$ cat src/rtl/pipe_cla_adder.sv
// pipe_cla_adder: pipelined carry-lookahead add/subtract unit.
// The operand word is split into STAGES slices. Stage k adds slice k with a
// BLOCK-bit grouped lookahead and registers the slice carry into stage k+1.
// Operands travel with the beat (skew) and finished result slices travel
// with it too (deskew), so the last stage register holds the complete result.
// Optional build macro PIPE_CLA_SAT_EN: clamp sum to the signed limit on
// overflow (applied in the final stage, latency unchanged).
module pipe_cla_adder #(
  parameter int WIDTH  = 32,
  parameter int STAGES = 2,
  parameter int BLOCK  = 4
) (
  input  logic             clk,
  input  logic             reset,
  input  logic             in_valid,
  output logic             in_ready,
  input  logic [WIDTH-1:0] a,
  input  logic [WIDTH-1:0] b,
  input  logic             cin,
  input  logic             sub,
  output logic             out_valid,
  input  logic             out_ready,
  output logic [WIDTH-1:0] sum,
  output logic             cout,
  output logic             ovf
);

  localparam int SL = WIDTH / STAGES;
  localparam int NB = SL / BLOCK;

  // Slice adder. Every carry is written as an explicit sum of products of
  // generate/propagate terms (group level first, then bit level inside each
  // group), so no carry depends on a previously computed carry of its level.
  function automatic logic [SL:0] cla_add(input logic [SL-1:0] x,
                                          input logic [SL-1:0] y,
                                          input logic          ci);
    logic [SL-1:0] p;
    logic [SL-1:0] g;
    logic [SL-1:0] c;
    logic [NB-1:0] gg;
    logic [NB-1:0] gp;
    logic [NB:0]   bc;
    logic          term;
    p = x ^ y;
    g = x & y;
    c = '0;
    for (int j = 0; j < NB; j++) begin
      gg[j] = 1'b0;
      gp[j] = 1'b1;
      for (int i = 0; i < BLOCK; i++) begin
        term = g[j*BLOCK+i];
        for (int n = i + 1; n < BLOCK; n++) term = term & p[j*BLOCK+n];
        gg[j] = gg[j] | term;
        gp[j] = gp[j] & p[j*BLOCK+i];
      end
    end
    for (int j = 0; j <= NB; j++) begin
      bc[j] = 1'b0;
      for (int m = 0; m <= j; m++) begin
        term = (m == 0) ? ci : gg[(m == 0) ? 0 : m-1];
        for (int n = m; n < j; n++) term = term & gp[n];
        bc[j] = bc[j] | term;
      end
    end
    for (int j = 0; j < NB; j++) begin
      for (int i = 0; i < BLOCK; i++) begin
        c[j*BLOCK+i] = 1'b0;
        for (int m = 0; m <= i; m++) begin
          term = (m == 0) ? bc[j] : g[j*BLOCK + ((m == 0) ? 0 : m-1)];
          for (int n = m; n < i; n++) term = term & p[j*BLOCK+n];
          c[j*BLOCK+i] = c[j*BLOCK+i] | term;
        end
      end
    end
    return {bc[NB], p ^ c};
  endfunction

  logic [STAGES-1:0] v_q;
  logic [STAGES-1:0] c_q;
  logic [WIDTH-1:0]  a_q  [STAGES];
  logic [WIDTH-1:0]  bb_q [STAGES];
  logic [WIDTH-1:0]  s_q  [STAGES];
  logic              ovf_q;

  logic [STAGES-1:0] src_v;
  logic [STAGES-1:0] src_c;
  logic [WIDTH-1:0]  src_a  [STAGES];
  logic [WIDTH-1:0]  src_bb [STAGES];
  logic [WIDTH-1:0]  src_s  [STAGES];
  logic [WIDTH-1:0]  sum_d  [STAGES];
  logic [STAGES-1:0] c_d;
  logic              ovf_d;
  logic [SL:0]       res;
  logic [STAGES:0]   load;

  // Stage k loads when empty or when its beat moves on; out_ready feeds the top.
  always_comb begin
    load = '0;
    load[STAGES] = out_ready;
    for (int k = STAGES - 1; k >= 0; k--) begin
      load[k] = ~v_q[k] | load[k+1];
    end
  end

  assign in_ready = load[0];

  // Per-stage datapath: each stage adds its own slice of the beat it receives.
  always_comb begin
    src_v = '0;
    src_c = '0;
    c_d   = '0;
    res   = '0;
    for (int k = 0; k < STAGES; k++) begin
      src_a[k]  = '0;
      src_bb[k] = '0;
      src_s[k]  = '0;
      sum_d[k]  = '0;
    end
    src_v[0]  = in_valid;
    src_a[0]  = a;
    src_bb[0] = sub ? ~b : b;
    src_c[0]  = sub | cin;
    for (int k = 1; k < STAGES; k++) begin
      src_v[k]  = v_q[k-1];
      src_a[k]  = a_q[k-1];
      src_bb[k] = bb_q[k-1];
      src_s[k]  = s_q[k-1];
      src_c[k]  = c_q[k-1];
    end
    for (int k = 0; k < STAGES; k++) begin
      res = cla_add(src_a[k][k*SL +: SL], src_bb[k][k*SL +: SL], src_c[k]);
      sum_d[k] = src_s[k];
      sum_d[k][k*SL +: SL] = res[SL-1:0];
      c_d[k] = res[SL];
    end
    ovf_d = (src_a[STAGES-1][WIDTH-1] == src_bb[STAGES-1][WIDTH-1]) &&
            (sum_d[STAGES-1][WIDTH-1] != src_a[STAGES-1][WIDTH-1]);
`ifdef PIPE_CLA_SAT_EN
    if (ovf_d) begin
      sum_d[STAGES-1] = src_a[STAGES-1][WIDTH-1] ? {1'b1, {(WIDTH-1){1'b0}}}
                                                 : {1'b0, {(WIDTH-1){1'b1}}};
    end
`endif
  end

  // Stage registers; data only moves with a valid beat so a stalled output holds.
  always_ff @(posedge clk or posedge reset) begin
    if (reset) begin
      v_q   <= '0;
      c_q   <= '0;
      ovf_q <= 1'b0;
      for (int k = 0; k < STAGES; k++) begin
        a_q[k]  <= '0;
        bb_q[k] <= '0;
        s_q[k]  <= '0;
      end
    end else begin
      for (int k = 0; k < STAGES; k++) begin
        if (load[k]) begin
          v_q[k] <= src_v[k];
          if (src_v[k]) begin
            a_q[k]  <= src_a[k];
            bb_q[k] <= src_bb[k];
            s_q[k]  <= sum_d[k];
            c_q[k]  <= c_d[k];
          end
        end
      end
      if (load[STAGES-1] && src_v[STAGES-1]) begin
        ovf_q <= ovf_d;
      end
    end
  end

  assign out_valid = v_q[STAGES-1];
  assign sum       = s_q[STAGES-1];
  assign cout      = c_q[STAGES-1];
  assign ovf       = ovf_q;

endmodule

$ cat config.mk
export PLATFORM = ihp-sg13g2
export DESIGN_NAME = pipe_cla_adder
export DESIGN_NICKNAME = d
export VERILOG_FILES = /design/src/rtl/pipe_cla_adder.sv
export SDC_FILE = /design/constraint.sdc
export NUM_CORES = 1
export LEC_CHECK = 0
export BUFFER_PORTS_ARGS = -buffer_cell sg13g2_buf_1
export CORE_ASPECT_RATIO = 0.6
export CORE_UTILIZATION = 38
export DETAILED_ROUTE_END_ITERATION = 12
export GPL_ROUTABILITY_DRIVEN = 0
export PLACE_DENSITY = 0.65
export SLEW_MARGIN = 0
export SYNTH_ARGS = -nofsm -noshare
export SYNTH_HDL_FRONTEND = slang
export SYNTH_SLANG_ARGS = --single-unit
$ cat constraint.sdc
create_clock -name clk -period 6.1 [get_ports clk]
set_input_delay 1.525 -clock clk [delete_from_list [all_inputs] [get_ports clk]]
set_output_delay 1.525 -clock clk [all_outputs]
set_load 0.05 [all_outputs]
# == Word-level counts from Yosys, hierarchy flattened ==
# Cells that the tools add are included.
# totals
register_bits,117
latch_bits,0
mem_bits_rw,0
mem_bits_ro,0
inputBits,70
out_inout_bits,36
elab_cells,236
memories,0
# op_classes
n_addsub,0
mul,0
div,0
magnitude_cmp,0
n_eq_ne,2
shift,0
mux,1
bitwise_logic,220
n_reduce_logical,4
# ops
operator,count
$and 1x1->1,116
$or 1x1->1,95
$xor 16x16->16,4
$and 16x16->16,2
$mux 32,1
$not 32->32,1
$reduce_and 2->1,2
$logic_and 1x1->1,2
$not 1->1,2
$eq 1x1->1,1
$ne 1x1->1,1

# == Logic depth before layout (Yosys ltp) ==
# Gate-level depths: netlist (run 1).
# depth
word_depth,21
depth_mapped,14
ltp_nobuf,11

# == Least setup slack after synthesis (run 1) ==
# No wires, ideal clock.
# synth_path
path_kind,in2out
from,in out_ready
to,out in_ready
arrival_time_ns,1.811
t_required_ns,4.575
setup_slack_ns,2.764
stages,2
path_buffers,1
cell_sequence,nand3b_1 > buf_1
# synth_via
elab_chain_len,2
# synth_lines
item,line_no,text
from (decl),22,"input logic out_ready,"
$or 1x1->1 (2 in a row),101,load[k] = ~v_q[k] | load[k+1];
to (decl),16,"output logic in_ready,"
# Every way passes these cells.

# == Worst setup path after layout (run 1) ==
# layout_path
from,in a[1]
to,reg s_q[43] (netlist bit)
# layout_via
elab_chain_len,17
elab_cells_between_ends,25
cone_classes,bitwise (25)
# layout_lines
item,line_no,text
from (decl),17,"input logic [WIDTH-1:0] a,"
$xor 16x16->16,44,p = x ^ y;
$and 1x1->1 (3 in a row),52,for (int n = i + 1; n < BLOCK; n++) term = term & p[j*BLOCK+n];
$or 1x1->1 (3 in a row),53,gg[j] = gg[j] | term;
$and 1x1->1,61,for (int n = m; n < j; n++) term = term & gp[n];
$or 1x1->1 (*) (2 in a row),62,bc[j] = bc[j] | term;
$and 1x1->1 (*) (3 in a row),70,for (int n = m; n < i; n++) term = term & p[j*BLOCK+n];
$or 1x1->1 (*) (3 in a row),71,c[j*BLOCK+i] = c[j*BLOCK+i] | term;
$xor 16x16->16 (*),75,"return {bc[NB], p ^ c};"
"to (signal, indexed assignment)",164,s_q[k] <= sum_d[k];
to (decl),82,logic [WIDTH-1:0] s_q [STAGES];
# Every way passes the cells marked *; elsewhere a longest branch is shown, timed or not.
# A chain may end at the register's enable or synchronous reset.

==> results of run 1 <==
[critical path, delay by kind of cell]
kind | cells | cell delay, ns
AND/OR/NAND/NOR | 2 | 0.34
multiplexers | 1 | 0.21
AO/OA/AOI/OAI | 8 | 1.47
buffers and inverters | 2 | 0.24
[stage by stage]
step	utilization [%]	area, um2	hold slack, ns	instances
floorplan	-	10900	0.260	742
global placement	40.0	11200	0.272	810
detailed placement	40.0	11200	0.276	810
CTS	42.9	12000	0.284	838
global route	42.9	12000	0.292	838
finish	42.9	12000	0.278	838
[how the worst min path moves through the flow]
| stage | end | slack [ns] | cells after the start | startpoint |
|---|---|---|---|---|
| global placement | sum[23] | 0.27 | 2 | sum[23] |
| finish | sum[23] | 0.28 | 2 | sum[23] |
| CTS | sum[23] | 0.28 | 2 | sum[23] |
| floorplan | sum[27] | 0.26 | 2 | sum[27] |
| detailed placement | sum[23] | 0.28 | 2 | sum[23] |
| global route | sum[27] | 0.29 | 2 | sum[27] |
[metal layers]
layer   routed length (um)  vias to the layer above  track usage [%]
Metal5                   0                        -                0
Metal4                 156                        0           0.0826
Metal3               10400                       36             12.2
Metal2                9730                     2258             14.1
Metal1                   -                     2717                -
[layout by cell type, fill, tap and decap left out]
master    count
nand3b_1      6
nor2_1       41
mux2_2        1
nand3_1      18
and4_1        4
nor2b_2       1
xor2_1       28
nor2b_1      15
or3_2         1
a21o_1       13
nand2b_1     18
nand2_2       1
nand4_1      10
a22oi_1      17
mux2_1       36
a221oi_1     10
and2_1        9
nor3_1        9
or4_1         1
dfrbpq_1     85
buf_1       157
or3_1         2
nor2_2        1
o21ai_1      86
a21oi_1      42
buf_16       16
nand2b_2      1
nor3_2        2
inv_1        40
or2_1         8
buf_8         1
and3_1        4
xnor2_1      61
nand2_1      88
nor4_1        5
[cell families after synthesis]
kind of cell | Yosys count | share of synthesized area, %
AO/OA/AOI/OAI | 168 | 15.2
multiplexers | 37 | 6.18
flip-flops | 85 | 38.2
buffers and inverters | 118 | 9.05
XOR/XNOR | 89 | 11.9
AND/OR/NAND/NOR | 245 | 19.5
[power by group through the flow]
stage               combinational [W]  clock (W)  sequential [W]
detailed placement           0.000568          0         0.00103
global placement             0.000564          0         0.00103
floorplan                    0.000491          0         0.00100
global route                 0.000620   0.000614         0.00104
CTS                          0.000570   0.000590         0.00103
finish                       0.000562   0.000580         0.00102
[layout make-up]
cell class	count	area, um2	share of cell area, %
Inverter	29	158	1.31
Timing Repair Buffer	157	1140	9.49
Clock inverter	11	59.9	0.498
Clock buffer	17	749	6.24
Sequential cell	85	4160	34.7
Multi-Input combinational cell	539	5740	47.8
[state kept, by name, indices dropped and copies added, names as in the netlist]
signal / cells
s_q: 16
sum: 32
bb_q: 16
a_q: 16
v_q: 2
c_q: 2
ovf: 1
==> impl_metrics.toml, run 1 <==
[outcome]
status = "complete, but fails checks"
violations = "fanout limit"

[clocking]
cts_setup_buffers = 0
cts.clk_slew.worst_paths_ns = 0.03
clkLatencyLatePin_ns = 0.30
htree_num_levels = 4
tritoncts = "built"
clockBufferDepth = 2
cts_root_buf = "buf_8"
cts_made_buffers = 17
cts_hold_buf = 0
numClockSinks = 85
ctsResizeCount = 0

[power_and_ir_drop]
seqPwrFrac_pct = 47.2
power_w = 0.00216
p_leak_nw = 1060
power_switching_w = 0.000618
powerDensity_nw_per_um2 = 180
combPwrFrac_pct = 26.0
vdd_ir_drop_max_mv = 1.63
switching_share_pct = 28.6
p_int_w = 0.00154
pwr-share-clk_pct = 26.8

[cells_and_area]
nNetsFinal = 899
diodes = 0
areaGrowthSynthToFinish_pct = 10.3
fillers = 1763
drive_gt1_share_pct = 2.98

[detailed_routing]
drt_iter0_drc = 206
drt_wl_total_um = 20200
vias_per_cell = 5.98
post-route-drc-count = 0
vias = 5011
avgRoutedWirePerCell_um = 24.2
first_pass_iters = 5
antenna_left = 0

[timing]
drv_slew = 0
worstMarginPinSlew_ns = 0.489
setup_viol = 0
drv_fanout = 1
setup_slack_ns = 2.48
fin_skew_ns = 0.00842
max_freq_mhz = 276
tns_ns = 0
rsz0062_at_grt = "false"
hold_viol = 0
fin_crit_sh_pct = 59.4
period_needed_ns = 3.62
max_slew_margin_pct = 80.5

[run]
cap_violations = 0

[die]
die-area_um2 = 42100
die_height_um = 166
dieWidth_um = 254
ios = 106
n_tap_cell = 0
std_cell_rows = 34
start_util_pct = 38.9
coreArea_um2 = 28000

[yosys]
yosys_warnings = 1
synth_area_leaders = "dfrbpq_1 38%, xnor2_1 8.1%, o21ai_1 7.2%, mux2_1 6.0%, nand2_1 5.9%"
yosys.area.top_type = "dfrbpq_1"
syn_nets = 812
ys_ff_latch = 85
yosysMostFrequentCell = "nand2_1"
seq_area_frac_synth_pct = 38.2
yosysUniqueCellTypes = 36
synthFlopType = "dfrbpq_1"
syn_inst = 742
synth_area_um2 = 10900
syn_avg_cell_area_um2 = 14.7
synth_commonest_cells = "88 x nand2_1, 86 x o21ai_1, 85 x dfrbpq_1"
yosysTopAreaCellShare_pct = 38.2

[setup_path]
crit_chain = "buf_1 -> buf_1 -> and2_1 -> o21ai_1 -> a221oi_1 -> a22oi_1 -> o21ai_1 -> o21ai_1 -> a22oi_1 -> nor3_2 -> mux2_1 -> a221oi_1 -> o21ai_1"
crit_arrival_ns = 3.78
startpoint = "a[1]"
cpMostUsedCell = "o21ai_1"
cp_max_fo = 8
worstPathRequired_ns = 6.26
cp-end-kind = "flop"
rr_endpoint = "sum[31]"
reg2reg_from = "a_q[48]"
endpoint = "s_q[43]"
cp_slowest_stage_delay_ns = 0.44
cpMaxStageDelayCell = "o21ai_1"
crit_type = "in2reg"
reg2reg_slack_ns = 4.11
reg2reg_depth = 11
cp-start-kind = "input pin"

[placement]
pre_cts_slack_ns = 2.20
hpwl_um = 16600
port_buffers = 105

[grt]
grt_max_degree = 17
grt_overflow_total = 0
grt_use_total_pct = 6.55
grt_pass1_vias = 5393
antenna_found_initial = 0
grt_pass1_wl_um = 33200

[worst_hold_path]
hp-class = "reg2reg"
Note: power is estimated with default switching activity, not from simulation.
==> inputs of run 2 (changes only) <==
==> constraint.sdc (replaced) <==
create_clock -name clk -period 3.8 [get_ports clk]
set_input_delay 0.95 -clock clk [delete_from_list [all_inputs] [get_ports clk]]
set_output_delay 0.95 -clock clk [all_outputs]
set_load 0.05 [all_outputs]
==> run 2 against run 1 <==
  * Worst hold slack better by 0.0020 ns
  * Die area stayed put
  * Critical path depth stayed put
  * Sequential power is 61% higher
  * Design area hardly changed
  * Sequential share of layout area hardly changed
  * Setup slack worse by 1.7 ns
  * The run still ends with fanout limit unresolved
  * Clock skew is 0.0058 ns lower
  * Non-clock buffer count is 1 higher
==> impl_metrics.toml, run 2 (synthesis gave the netlist of run 1 again) <==
[detailed_routing]
antenna_left = 0
routed-wl-metal4_um = 205
wl_metal3_um = 10400
avgRoutedWirePerCell_um = 24.8
post-route-drc-count = 0
drt_wl_total_um = 20800
vias_per_cell = 6.07
drt_iter0_drc = 189
wl_metal2_um = 10100
vias = 5091
first_pass_iters = 4

[die]
coreArea_um2 = 28000
die-area_um2 = 42100
ios = 106
die_height_um = 166
std_cell_rows = 34
n_tap_cell = 0
start_util_pct = 38.9
dieWidth_um = 254

[outcome]
status = "complete, but fails checks"
violations = "fanout limit"

[timing]
drv_slew = 0
fin_skew_ns = 0.00265
hold_viol = 0
tns_ns = 0
rsz0062_at_grt = "false"
max_slew_margin_pct = 81.1
period_needed_ns = 3.07
drv_fanout = 1
worstMarginPinSlew_ns = 0.474
max_freq_mhz = 326
setup_viol = 0
fin_crit_sh_pct = 80.7

[setup_path]
path_buf_inv = 2
cpMostUsedCell = "o21ai_1"
startpoint = "a[1]"
cpMaxStageDelayCell = "o21ai_1"
cp-start-kind = "input pin"
endpoint = "s_q[43]"
crit_type = "in2reg"
reg2reg_slack_ns = 1.73
crit_chain = "buf_1 -> buf_1 -> and2_1 -> o21ai_1 -> a221oi_1 -> a22oi_1 -> o21ai_1 -> o21ai_1 -> a22oi_1 -> nor3_2 -> mux2_1 -> a221oi_1 -> o21ai_1"
reg2reg_depth = 11
cp-end-kind = "flop"
reg2reg_from = "a_q[48]"
crit_arrival_ns = 3.24
crit_family = "compound AO/OA/AOI/OAI gates"
cp.depth = 13
worstPathRequired_ns = 3.97
cp_slowest_stage_delay_ns = 0.44
rr_endpoint = "sum[31]"
cp_max_fo = 8

[grt]
grt_pass1_wl_um = 33500
grt_use_total_pct = 6.63
grt_max_degree = 17
antenna_found_initial = 0
grt_pass1_vias = 5393
grt_overflow_total = 0

[power_and_ir_drop]
powerDensity_nw_per_um2 = 290
p_leak_nw = 1060
power_w = 0.00348
vdd_ir_drop_max_mv = 5.18

[cells_and_area]
areaGrowthSynthToFinish_pct = 10.4
nNetsFinal = 900
diodes = 0
mostFrequentLayoutCells = "158 x buf_1, 88 x nand2_1, 86 x o21ai_1"
drive_gt1_share_pct = 2.98
largest_register_ffs = 32
final_common_cell = "buf_1"

[clocking]
cts_hold_buf = 0
clkLatencyLatePin_ns = 0.29
cts_setup_buffers = 0
cts.clk_slew.worst_paths_ns = 0.03
tritoncts = "built"
cts_root_buf = "buf_8"
numClockSinks = 85
ctsResizeCount = 0
cts_made_buffers = 17
clockBufferDepth = 2
htree_num_levels = 4

[placement]
hpwl_um = 17100
port_buffers = 105

[worst_hold_path]
hp-class = "reg2reg"

[run]
cap_violations = 0
==> run 2: changes by cell type in the layout (fill, tap and decap cells not counted) <==
cell,change
buf_1,+1
==> run 2: worst register-to-register path, delay by kind of cell, from the launching register on <==
kind,cells,stage delay [ns]
flops,1,0.20
simple gates,7,1.18
compound gates,4,0.59
==> run 2: report_power, final <==
part	total, W	internal (W)	switching, W
registers	0.00164	0.00153	0.000113
clock network	0.000928	0.000638	0.000289
logic	0.000910	0.000312	0.000598
==> run 2: layer usage <==
metal   vias to the layer above  GRT usage [%]  part of all wire, %
Metal1                     2717              -                    -
Metal2                     2330           14.3                   49
Metal3                       42           12.3                   50
Metal4                        2         0.0310                 0.99
Metal5                        -              0                0.024
==> run 2: worst min-delay path by stage <==
| stage | startpoint | endpoint | cells after the start |
|---|---|---|---|
| final | sum[22] | sum[22] | 2 |
| after global routing | sum[28] | sum[28] | 2 |
| after CTS | sum[22] | sum[22] | 2 |
| after detailed placement | sum[17] | sum[17] | 2 |
| after global placement | sum[16] | sum[16] | 2 |
| after floorplan | sum[27] | sum[27] | 2 |
==> run 2: layout make-up <==
cell class	count	area, um2
multi-input combinational	539	5740
inverter	29	158
clock inverter	11	59.9
clock buffer	17	749
timing repair buffer	158	1150
fill	1752	16000
sequential	85	4160
==> run 2: per-stage QoR <==
stage	setup WS, ns	cell area [um2]	cells	utilization (%)	hold slack [ns]
floorplan	1.17	10900	742	-	0.260
global placement	0.580	11200	811	40.0	0.271
global route	0.521	12000	839	42.9	0.294
finish	0.732	12000	839	42.9	0.280
CTS	0.782	12000	839	42.9	0.284
detailed placement	0.464	11200	811	40.0	0.276
==> inputs of run 3 (changes only) <==
--- a/config.mk
+++ b/config.mk
@@ -10,7 +10,7 @@
 export CORE_UTILIZATION = 38
 export DETAILED_ROUTE_END_ITERATION = 12
 export GPL_ROUTABILITY_DRIVEN = 0
-export PLACE_DENSITY = 0.65
+export PLACE_DENSITY = 0.68
 export SLEW_MARGIN = 0
 export SYNTH_ARGS = -nofsm -noshare
 export SYNTH_HDL_FRONTEND = slang
==> constraint.sdc (replaced) <==
create_clock -name clk -period 2.75 [get_ports clk]
set_input_delay 0.6875 -clock clk [delete_from_list [all_inputs] [get_ports clk]]
set_output_delay 0.6875 -clock clk [all_outputs]
set_load 0.05 [all_outputs]
==> run 3 against run 2 <==
  * Highest routed layer is now Metal4
  * Clock power grew 39%
  * Die area is the same
  * Critical endpoint unchanged
  * Wire length grew 1.0%
  * The flow still finishes with violations (fanout limit)
  * Critical path depth is the same
  * First-iteration DRC count grew 22%
==> impl_metrics.toml, run 3 (synthesis gave the netlist of run 1 again) <==
[setup_path]
cpMaxStageDelayCell = "o21ai_1"
rr_endpoint = "sum[31]"
crit_chain = "buf_1 -> nand2b_2 -> nor2_2 -> a221oi_1 -> a22oi_1 -> o21ai_1 -> o21ai_1 -> buf_1 -> a22oi_1 -> nor3_2 -> mux2_1 -> a221oi_1 -> o21ai_1"
reg2reg_depth = 11
crit_type = "in2reg"
worstPathRequired_ns = 2.92
cpMostUsedCell = "o21ai_1"
cp-end-kind = "flop"
cp_max_fo = 6
cp-start-kind = "input pin"
endpoint = "s_q[43]"
cp_slowest_stage_delay_ns = 0.27
reg2reg_slack_ns = 0.71
crit_arrival_ns = 2.65
reg2reg_from = "a_q[48]"
startpoint = "a[0]"

[die]
n_tap_cell = 0
coreArea_um2 = 28000
dieWidth_um = 254
die-area_um2 = 42100
std_cell_rows = 34
die_height_um = 166
ios = 106
start_util_pct = 38.9

[cells_and_area]
areaGrowthSynthToFinish_pct = 11.0
nNetsFinal = 909
largest_register_ffs = 32
final_area_um2 = 12100
mostFrequentLayoutCells = "164 x buf_1, 88 x nand2_1, 86 x o21ai_1"
fillers = 1721
final_common_cell = "buf_1"
drive_gt1_share_pct = 3.30
regArea_um2 = 4160
multiInputGateArea_um2 = 5740
diodes = 0

[timing]
setup_slack_ns = 0.269
fin_crit_sh_pct = 90.2
max_slew_margin_pct = 88.4
worstMarginPinSlew_ns = 0.290
fin_skew_ns = 0.0192
hold_viol = 0
max_freq_mhz = 403
rsz0062_at_grt = "false"
drv_fanout = 1
drv_slew = 0
period_needed_ns = 2.48
setup_viol = 0

[clocking]
htree_num_levels = 4
cts.clk_slew.worst_paths_ns = 0.03
clockBufferDepth = 2
clkLatencyLatePin_ns = 0.31
cts_made_buffers = 17
cts_hold_buf = 0
ctsResizeCount = 0
numClockSinks = 85
cts_setup_buffers = 0
tritoncts = "built"
cts_root_buf = "buf_8"

[run]
cap_violations = 0

[detailed_routing]
first_pass_iters = 4
drt_iter0_drc = 230
post-route-drc-count = 0
vias = 5033
avgRoutedWirePerCell_um = 24.8
drt_wl_total_um = 21000
vias_per_cell = 5.94
antenna_left = 0

[outcome]
status = "complete, but fails checks"
violations = "fanout limit"

[placement]
port_buffers = 105
hpwl_um = 17200
placedInstanceArea_um2 = 11300
pre_cts_slack_ns = -0.00635

[power_and_ir_drop]
power_w = 0.00483
vdd_ir_drop_max_mv = 2.79
p_leak_nw = 1060
powerDensity_nw_per_um2 = 399

[worst_hold_path]
hp-class = "reg2reg"
hold_path_depth = 2

[grt]
grt_pass1_vias = 5293
grt_max_degree = 17
grt_use_total_pct = 6.71
grt_overflow_total = 0
antenna_found_initial = 0
grt_pass1_wl_um = 33600
## run 3: cell count changes in the layout (fill, tap and decap cells not counted), sizes merged
cell / delta
buf: +9
## run 3: area by class of cell
cell class	instances	share of cell area, %
Clock inverter	11	0.495
Clock buffer	17	6.20
Inverter	29	1.31
Timing Repair Buffer	167	10.1
Sequential cell	85	34.4
Multi-Input combinational cell	539	47.5
## run 3: critical path: cells and delay by family
family                 cells  cell delay [ns]
AOI/OAI and AO/OA          7             0.99
muxes                      1             0.21
and+or+nand+nor            3             0.46
buffers and inverters      2             0.29
## run 3: worst min-delay path by stage
stage	from	end	slack, ns
2_1_floorplan	sum[27]	sum[27]	0.26
3_5_place_dp	s_q[37]	s_q[37]	0.28
3_3_place_gp	sum[20]	sum[20]	0.27
5_1_grt	s_q[38]	sum[6]	0.25
4_1_cts	s_q[37]	s_q[37]	0.28
6_report	s_q[44]	s_q[44]	0.28
## run 3: metrics by stage
stage          utilization (%)  instances  setup TNS (ns)  hold slack, ns
3_5_place_dp              40.3        820        -0.00635           0.276
6_report                  43.2        848               0           0.282
2_1_floorplan                -        742               0           0.260
3_3_place_gp              40.3        820               0           0.272
4_1_cts                   43.2        848               0           0.284
5_1_grt                   43.2        848               0           0.254
## run 3: layer usage
layer | wire length, um | GRT usage (%)
Metal2 | 10100 | 14.4
Metal3 | 10700 | 12.6
Metal4 | 225 | 0
Metal5 | 0 | 0
## run 3: power breakdown
part	switching, W	internal [W]
Combinational	0.000826	0.000435
Sequential	0.000161	0.00211
Clock	0.000407	0.000883
Total	0.00139	0.00343
